[config.mk]
export PLATFORM = asap7
export DESIGN_NAME = phy_rx_serial
export DESIGN_NICKNAME = d
export VERILOG_FILES = /design/src/rtl/phy_rx_serial.sv
export SDC_FILE = /design/constraint.sdc
export NUM_CORES = 1
export LEC_CHECK = 0
export ABC_CLOCK_PERIOD_IN_PS = 490
export CORE_MARGIN = 1.5
export CORE_UTILIZATION = 30
export CORNER = WC
export CTS_BUF_LIST = BUFx16f_ASAP7_75t_R
export DETAILED_ROUTE_END_ITERATION = 8
export DONT_BUFFER_PORTS = 1
export PLACE_DENSITY = 0.42
export REMOVE_ABC_BUFFERS = 1
export SETUP_SLACK_MARGIN = 30.0
export SYNTH_ARGS = -nofsm -noshare
export SYNTH_HDL_FRONTEND = slang
export SYNTH_SLANG_ARGS = --single-unit
[constraint.sdc]
# times in ps, capacitances in fF
create_clock -name clk_32f -period 490 [get_ports clk_32f]
set_input_delay 24.5 -clock clk_32f [delete_from_list [all_inputs] [get_ports clk_32f]]
set_output_delay 24.5 -clock clk_32f [all_outputs]
set_load 5 [all_outputs]
[src/rtl/phy_rx_serial.sv]
// Serial-to-parallel receiver: hunts COM alignment, then delivers bytes and IDLE flags.
// Optional byte counter enabled by defining RX_BYTE_COUNT_EN.
module phy_rx_serial #(
    parameter logic [7:0] COM_CHAR  = 8'hBC,
    parameter logic [7:0] IDLE_CHAR = 8'h7C,
    parameter int unsigned COM_COUNT = 4
) (
    input  logic        clk_32f,
    input  logic        reset,
    input  logic        data_in,
    output logic [7:0]  data_out,
    output logic        valid_out,
    output logic        IDLE_OUT,
`ifdef RX_BYTE_COUNT_EN
    output logic        active,
    output logic [15:0] byte_cnt
`else
    output logic        active
`endif
);

    typedef enum logic [1:0] {
        HUNT   = 2'd0,
        ALIGN  = 2'd1,
        ACTIVE = 2'd2
    } state_t;

    localparam logic [3:0] COM_TGT = 4'(COM_COUNT);

    state_t      state_q, state_d;
    logic [7:0]  shreg_q, nxt;
    logic [2:0]  bit_cnt_q, bit_cnt_d;
    logic [3:0]  com_cnt_q, com_cnt_d;
    logic [7:0]  data_q, data_d;
    logic        valid_q, valid_d;
    logic        idle_q, idle_d;
    logic        boundary;

    always_comb begin
        nxt       = {shreg_q[6:0], data_in};
        boundary  = (bit_cnt_q == 3'd7);
        state_d   = state_q;
        bit_cnt_d = bit_cnt_q + 3'd1;
        com_cnt_d = com_cnt_q;
        data_d    = data_q;
        valid_d   = 1'b0;
        idle_d    = 1'b0;
        unique case (state_q)
            HUNT: begin
                bit_cnt_d = '0;
                if (nxt == COM_CHAR) begin
                    com_cnt_d = 4'd1;
                    state_d   = (COM_TGT == 4'd1) ? ACTIVE : ALIGN;
                end
            end
            ALIGN: begin
                if (boundary) begin
                    if (nxt == COM_CHAR) begin
                        com_cnt_d = com_cnt_q + 4'd1;
                        if (com_cnt_d == COM_TGT) begin
                            state_d = ACTIVE;
                        end
                    end else begin
                        // No partial credit: a single bad boundary restarts the hunt
                        com_cnt_d = '0;
                        state_d   = HUNT;
                    end
                end
            end
            ACTIVE: begin
                idle_d = idle_q;
                if (boundary) begin
                    if (nxt == IDLE_CHAR) begin
                        idle_d = 1'b1;
                    end else if (nxt == COM_CHAR) begin
                        idle_d = 1'b0;
                    end else begin
                        idle_d  = 1'b0;
                        valid_d = 1'b1;
                        data_d  = nxt;
                    end
                end
            end
            default: state_d = HUNT;
        endcase
    end

    always_ff @(posedge clk_32f or negedge reset) begin
        if (!reset) begin
            state_q   <= HUNT;
            shreg_q   <= '0;
            bit_cnt_q <= '0;
            com_cnt_q <= '0;
            data_q    <= '0;
            valid_q   <= 1'b0;
            idle_q    <= 1'b0;
        end else begin
            state_q   <= state_d;
            shreg_q   <= nxt;
            bit_cnt_q <= bit_cnt_d;
            com_cnt_q <= com_cnt_d;
            data_q    <= data_d;
            valid_q   <= valid_d;
            idle_q    <= idle_d;
        end
    end

    assign data_out  = data_q;
    assign valid_out = valid_q;
    assign IDLE_OUT  = idle_q;
    assign active    = (state_q == ACTIVE);

`ifdef RX_BYTE_COUNT_EN
    logic [15:0] cnt_q, cnt_d;

    // Saturating count, updated on the same edge that raises valid_out
    always_comb begin
        cnt_d = cnt_q;
        if (valid_d && (cnt_q != 16'hFFFF)) begin
            cnt_d = cnt_q + 16'd1;
        end
    end

    always_ff @(posedge clk_32f or negedge reset) begin
        if (!reset) begin
            cnt_q <= '0;
        end else begin
            cnt_q <= cnt_d;
        end
    end

    assign byte_cnt = cnt_q;
`endif

endmodule

# After elaboration in Yosys (flattened, before gate mapping)
# Index checks and enable logic that the tools add are counted.
[word_totals]
ff_bits = 26
latch_bits = 0
ramBits = 0
romBits = 0
input_bits = 3
output_inout_bits = 11
word_cells = 44
memories = 0
[classes]
n_addsub = 2
mul = 0
n_div = 0
n_lt_le_gt_ge = 0
eq_ne = 10
n_shift = 0
mux = 17
bitwise_logic = 3
n_reduce_logical = 5
[ops]
columns = ["op", "count"]
rows = [
  ["4-bit two-way mux", 3],
  ["8-bit by 7-bit equality test with 1-bit output (second input constant)", 1],
  ["8-bit equality test (second input constant)", 1],
  ["2-bit two-way mux", 4],
  ["4-bit one-hot mux with 2 select lines", 1],
  ["4-bit AND reduction", 2],
  ["1-bit two-way mux", 7],
  ["2-bit one-hot mux with 3 select lines", 1],
  ["4-bit by 1-bit adder with 4-bit output (second input constant)", 1],
  ["4-bit by 3-bit equality test with 1-bit output (second input constant)", 1],
  ["2-bit != test (second input constant)", 2],
  ["3-bit by 1-bit adder with 3-bit output (second input constant)", 1],
  ["3-bit equality test (second input constant)", 1],
  ["3-bit two-way mux", 1],
  ["3-bit != test (second input constant)", 1],
  ["1-bit inverter", 3],
  ["3-bit AND reduction", 1],
  ["2-bit by 1-bit equality test with 1-bit output (second input constant)", 1],
  ["2-bit equality test (second input constant)", 1],
  ["2-bit logical NOT", 1],
  ["2-bit by 1-bit != test with 1-bit output (second input constant)", 1],
  ["2-bit nonzero test", 1],
]

# Depth between registers and ports, before layout
# Gate-level depths: netlist (run 1).
[logic_depth]
ltp_word = 6
mapped_depth = 8
mapped_depth_nobuf = 5

# Worst setup path after synthesis (run 1)
# Ideal clock, no wire load.
[synth_timing]
path_type = "register -> register"
start = "register shreg_q[3]"
end = "register data_q[6] (netlist: data_out[6])"
setup_time_ps = 34.6
t_arrival_ps = 412.0
t_required_ps = 455.4
slack_ps = 43.3
stages_incl_launch_ff = 9
n_path_buf = 3
synth_period_minus_slack_ps = 446.7
cell_sequence = "DFFASRHQNx1 > OR2x2 > OR5x1 > BUFx6f > OA211x2 > BUFx12f > BUFx12f > NAND2x2 > OA21x2"
[synth_via]
elab_chain_cells = 3
word_cells_on_any_way = 5
classes_between = "2 x eq/ne; 2 x bitwise; 1 x reduce/logical"
[synth_rtl]
columns = ["item", "line", "source"]
rows = [
  ["start: declaration", "31", "logic [7:0] shreg_q, nxt;"],
  ["start signal: assignment", "99", "shreg_q <= nxt;"],
  ["8-bit equality test or 8-bit by 7-bit equality test with 1-bit output (tied branches)", "75, 73", ""],
  ["1-bit inverter (no source line)", "n/a", ""],
  ["4-bit AND reduction (no source line) *", "n/a", ""],
  ["end signal: assignment", "102", "data_q <= data_d;"],
  ["end: declaration", "34", "logic [7:0] data_q, data_d;"],
]
# Every way passes the cells marked *; elsewhere a longest branch is shown, timed or not.
# A chain may end at the register's enable or synchronous reset.

# Final worst setup path (run 1)
[layout_timing]
start = "register shreg_q[2]"
end = "register data_q[2] (netlist: data_out[2])"
# The elaborated chain is that of the path after synthesis.

==> flow_summary.toml, run 1 <==
[layout]
drive_gt1_share_pct = 25.4
most-common-layout-cells = "DFFASRHQNx1 (26), TIEHIx1 (26), INVx1 (21)"
nets = 146
fin_util_pct = 36.8
antennaDiodeCount = 0
syn_to_final_growth_pct = 18.7
fillers = 307

[floorplanning]
row_count = 28
initial_core_util_pct = 31.0
core_area_sq_um = 58.4
io_pins = 14
chipHeight_microns = 10.8
die-area_sq_um = 116
die_x_microns = 10.8

[placement]
io_buffers = 0
dp_slack_ps = 55.2
dp_hpwl_microns = 214
gp_congestion = 0.497

[timing]
setup_tns_ps = 0
fin_ws_ps = 59.3
rsz0062_at_grt = "false"
timing.final.crit_share_pct = 87.9
finalSetupViolCount = 0
relSlewSlack_pct = 44.7
clock.fmax_mhz = 2320
worst_slew_pin_slew_ps = 177
skew_ps = 2.26
maxSlewViolCount = 0
min_period_ps = 431
whs_ps = 3.48
hold_viol_final = 0

[worst_setup_path]
cp_slowest_cell = "DFFASRHQNx1"
cp_cell_sequence = "OR2x2, OR5x1, OA211x2, NAND2x1, OA21x2"
cpPeakStageDelay_ps = 102
cp.arrival_ps = 453
crit_start = "shreg_q[2]"
critical_path_required_ps = 512
critPathMaxFanout = 17
worstSetupStartpointType = "flip-flop"
timing.rr.start = "shreg_q[2]"
critPathCaptureType = "flip-flop"
worstSetupPathType = "reg -> reg"

[drt]
vias = 1037
drt-initial-drc-count = 12
firstDrtPassIters = 2
drc = 0
wirelength_microns = 290
ant_nets = 0
wl_per_cell_microns = 1.46
vias_per_cell = 5.24

[global_route]
grt_usage_pct = 3.32
overflow = 0
grt_pass1_wl_microns = 481
grt_max_degree = 27
grt_pass1_vias = 982

[synthesis]
ys_ff_latch = 26
ys_types = 27
synthCells = 112
yosysTopAreaCell = "DFFASRHQNx1"
syn_area_per_cell_sq_um = 0.162
ys_seq_area_share_pct = 54.4
ys_top_cells_by_area = "DFFASRHQNx1 (54%), OA21x2 (6.2%), NAND2x1 (5.3%)"
yosys_warnings = 1
synth_top_area_share_pct = 54.4
syn_area_sq_um = 18.1

[cts]
cts_setup_buffers = 0
htreeDepth = 1
cts_resized = 0
cts-buffers-inserted = 3
cts_tree = "done"
root_buffer = "BUFx16f"
clkLatencyLatePin_ps = 51
clock-sinks = 26
path_clk_slew_ps = 17
cts_buffer_depth = 2

[min_path]
hold_path.startpoint = "data_in"
hold_class = "in -> reg"

[status]
status = "finished clean"

[power_and_ir_drop]
p_total_uw = 93.5
power.internal_uw = 69.2
power.density_mw_per_mm2 = 4350
p_sw_share_pct = 25.7
p_leak_uw = 0.197
p_comb_share_pct = 7.7
vdd_drop_max_v = 0.00141
power_frac_clock_pct = 55.4
p_sw_uw = 24.0
pwr-share-seq_pct = 37.0

[flow_run]
cap_violations = 0
registers in the layout, summed over array words and instances, names as in the netlist:
register and flops:
data_out 8, shreg_q 7, com_cnt_q 4, bit_cnt_q 3, state_q 2, IDLE_OUT 1
valid_out 1
worst paths after layout:
check | end | depth (start not counted) | slack (ps)
setup / recovery | data_out[2] | 5 | 59
setup reg to reg | data_out[2] | 5 | 59
hold / removal | shreg_q[0] | 2 | 3
hold reg to reg | shreg_q[5] | 1 | 84
min in group asynchronous | data_out[1] | 1 | 7
max in group asynchronous | bit_cnt_q[2] | 1 | 448
kinds of logic after synthesis:
| group | share of synthesized area (%) |
|---|---|
| AOI/OAI and AO/OA | 18.0 |
| xor gates and xnor gates | 1.77 |
| buffers and inverters | 9.49 |
| DFF | 54.4 |
| other | 0.241 |
| and+or+nand+nor | 16.1 |
worst max-delay path, delay by kind of cell (launching register included):
kind	cells	cell delay [ps]
simple gates	3	162
compound gates	2	133
flops	1	102
stage by stage:
stage,cells,area (sq um)
2_1_floorplan,133,18.5
3_3_place_gp,191,20.3
3_5_place_dp,191,20.3
4_1_cts,198,21.5
5_1_grt,198,21.5
6_report,198,21.5
per-layer routing:
metal  routed length (microns)  global-route usage, %
M3                         125                   5.93
M5                          10                  0.923
M4                          20                   1.53
M6                           0                      0
M2                         134                   7.89
M7                           0                      0
cell type report:
cell class / count / area [sq um] / area share, %
Multi-Input combinational cell: 59 / 6.50 / 30.2
Inverter: 22 / 0.977 / 4.54
Clock inverter: 1 / 0.0729 / 0.339
Tie cell: 26 / 1.14 / 5.29
Clock buffer: 3 / 0.962 / 4.47
Tap cell: 56 / 1.63 / 7.59
Timing Repair Buffer: 5 / 0.365 / 1.69
Sequential cell: 26 / 9.86 / 45.8
power by group through the flow:
stage	clock network, uW	logic (uW)	registers, uW
after CTS	52.7	7.20	34.6
after floorplan	0	4.79	35.4
after detailed placement	0	5.90	35.1
after global placement	0	5.98	35.1
after global routing	54.4	7.71	34.7
final	51.8	7.17	34.5
repair_timing:
| item | CTS | global route |
|---|---|---|
| setup endpoints to repair | 0 | 0 |
| hold endpoints to repair | 28 | 0 |
| hold buffers | 3 | 0 |
cell usage after synthesis:
cell,instances
AND2x2,4
AND3x1,1
AND4x1,1
AO21x1,3
BUFx12f,2
BUFx2,1
BUFx6f,1
DFFASRHQNx1,26
INVx1,21
INVx2,1
NAND2x1,11
NAND2x2,1
NOR2x1,4
NOR3x1,1
OA211x2,1
OA21x2,11
OA22x2,3
OA31x2,3
OAI21x1,2
OAI22x1,3
OR2x2,1
OR3x1,4
OR4x1,2
OR5x1,1
TIEHIx1,1
XNOR2x2,1
XOR2x2,1
Power figures use the tool's default switching activity.
==> inputs of run 2 (changes only) <==
--- a/config.mk
+++ b/config.mk
@@ -5,7 +5,7 @@
 export SDC_FILE = /design/constraint.sdc
 export NUM_CORES = 1
 export LEC_CHECK = 0
-export ABC_CLOCK_PERIOD_IN_PS = 490
+export ABC_CLOCK_PERIOD_IN_PS = 547
 export CORE_MARGIN = 1.5
 export CORE_UTILIZATION = 30
 export CORNER = WC
==> constraint.sdc (replaced) <==
# times in ps, capacitances in fF
create_clock -name clk_32f -period 547 [get_ports clk_32f]
set_input_delay 27.35 -clock clk_32f [delete_from_list [all_inputs] [get_ports clk_32f]]
set_output_delay 27.35 -clock clk_32f [all_outputs]
set_load 5 [all_outputs]
==> run 2 against run 1 <==
Net effect:
- combinational power decreased by 9.3%
- count of clock-buffer cells in the layout did not move
- clock skew grew 0.069 ps
- via count shrank 1.1%
- final cell count unchanged
- first-iteration DRC count increased to 2.6 times the previous value
- critical path depth stayed put
- final area did not move
- largest power group unchanged
==> flow_summary.toml, run 2 (same netlist as run 1, synthesis figures left out) <==
[status]
status = "finished clean"

[timing]
rsz0062_at_grt = "false"
finalSetupViolCount = 0
hold_viol_final = 0
relSlewSlack_pct = 44.0
whs_ps = 6.54
maxSlewViolCount = 0
worst_slew_pin_slew_ps = 179
setup_tns_ps = 0
min_period_ps = 427
timing.final.crit_share_pct = 78.0
skew_ps = 2.33
clock.fmax_mhz = 2340

[cts]
cts_tree = "done"
root_buffer = "BUFx16f"
clock-sinks = 26
cts_buffer_depth = 2
path_clk_slew_ps = 17
clkLatencyLatePin_ps = 51
cts-buffers-inserted = 3
htreeDepth = 1

[power_and_ir_drop]
p_leak_uw = 0.197
power.density_mw_per_mm2 = 3910
p_total_uw = 84.0
vdd_drop_max_v = 0.00141

[placement]
io_buffers = 0
dp_hpwl_microns = 214
gp_congestion = 0.490

[global_route]
grt_pass1_wl_microns = 470
grt_usage_pct = 3.20
grt_pass1_vias = 962
overflow = 0
grt_max_degree = 27

[drt]
drt-initial-drc-count = 31
firstDrtPassIters = 2
wl_per_cell_microns = 1.50
wirelength_microns = 297
vias_per_cell = 5.18
drc = 0
ant_nets = 0
vias = 1026

[worst_setup_path]
reg2reg_setup_slack_ps = 120
timing.rr.start = "shreg_q[3]"
critical_path_required_ps = 569
critPathMaxFanout = 17
worstSetupPathType = "reg -> reg"
worstSetupStartpointType = "flip-flop"
critPathCaptureType = "flip-flop"
r2r-end = "data_out[3]"
worstRegToRegCells = 5
cp.arrival_ps = 449

[layout]
seq_area_sq_um = 9.86
most-common-layout-cells = "DFFASRHQNx1 (26), TIEHIx1 (26), INVx1 (21)"
antennaDiodeCount = 0
fin_util_pct = 36.8
multi_input_area_sq_um = 6.50
syn_to_final_growth_pct = 18.7
nets = 146
fillers = 303
largest_register_ffs = 8
drive_gt1_share_pct = 25.4

[min_path]
hold_class = "in -> reg"
hold_end = "shreg_q[0]"
hold_path.startpoint = "data_in"
hold_depth = 2

[floorplanning]
die_x_microns = 10.8
die-area_sq_um = 116
chipHeight_microns = 10.8
initial_core_util_pct = 31.0
row_count = 28
io_pins = 14
core_area_sq_um = 58.4

[flow_run]
cap_violations = 0
run 2: final cells by class:
type	count	area share, %
Inverter	22	4.54
Timing Repair Buffer	5	1.69
Sequential cell	26	45.8
Multi-Input combinational cell	59	30.2
Tap cell	56	7.59
Tie cell	26	5.29
Clock buffer	3	4.47
Clock inverter	1	0.339
run 2: timing repair:
action | 4_1_cts | 5_1_grt
hold buffers | 3 | 0
hold endpoints to repair | 28 | 0
gates resized for setup | 0 | 0
setup buffers | 0 | 0
run 2: power by group:
| group | switching (uW) | internal [uW] | total (uW) |
|---|---|---|---|
| combinational | 4.16 | 2.22 | 6.50 |
| sequential | 1.41 | 29.5 | 30.9 |
| clock | 16.3 | 30.3 | 46.6 |
run 2: worst max-delay path by stage:
stage | startpoint | endpoint | slack (ps) | cells after the start
after global placement | shreg_q[3] | data_out[2] | 124 | 5
after floorplan | shreg_q[3] | data_out[1] | 104 | 5
after CTS | shreg_q[3] | data_out[3] | 119 | 5
final | shreg_q[3] | data_out[3] | 120 | 5
after global routing | shreg_q[2] | data_out[4] | 110 | 5
after detailed placement | shreg_q[3] | data_out[3] | 119 | 5
run 2: worst max-delay path: stages, from the launching register on:
cell         delay (ps)
DFFASRHQNx1         101
OR2x2                45
OR5x1                83
OA211x2              96
NAND2x1              33
OA21x2               36
run 2: through the flow:
stage               worst slack [ps]  instance area, sq um  instances
floorplan                        104                  18.5        133
global placement                 124                  20.3        191
detailed placement               119                  20.3        191
CTS                              119                  21.5        198
global route                     110                  21.5        198
finish                           120                  21.5        198
run 2: metal layers:
layer  GRT usage, %  routed length, microns
M7                0                       0
M6                0                       0
M5            0.849                      10
M4             1.43                      18
M3             6.17                     138
M2             7.15                     130
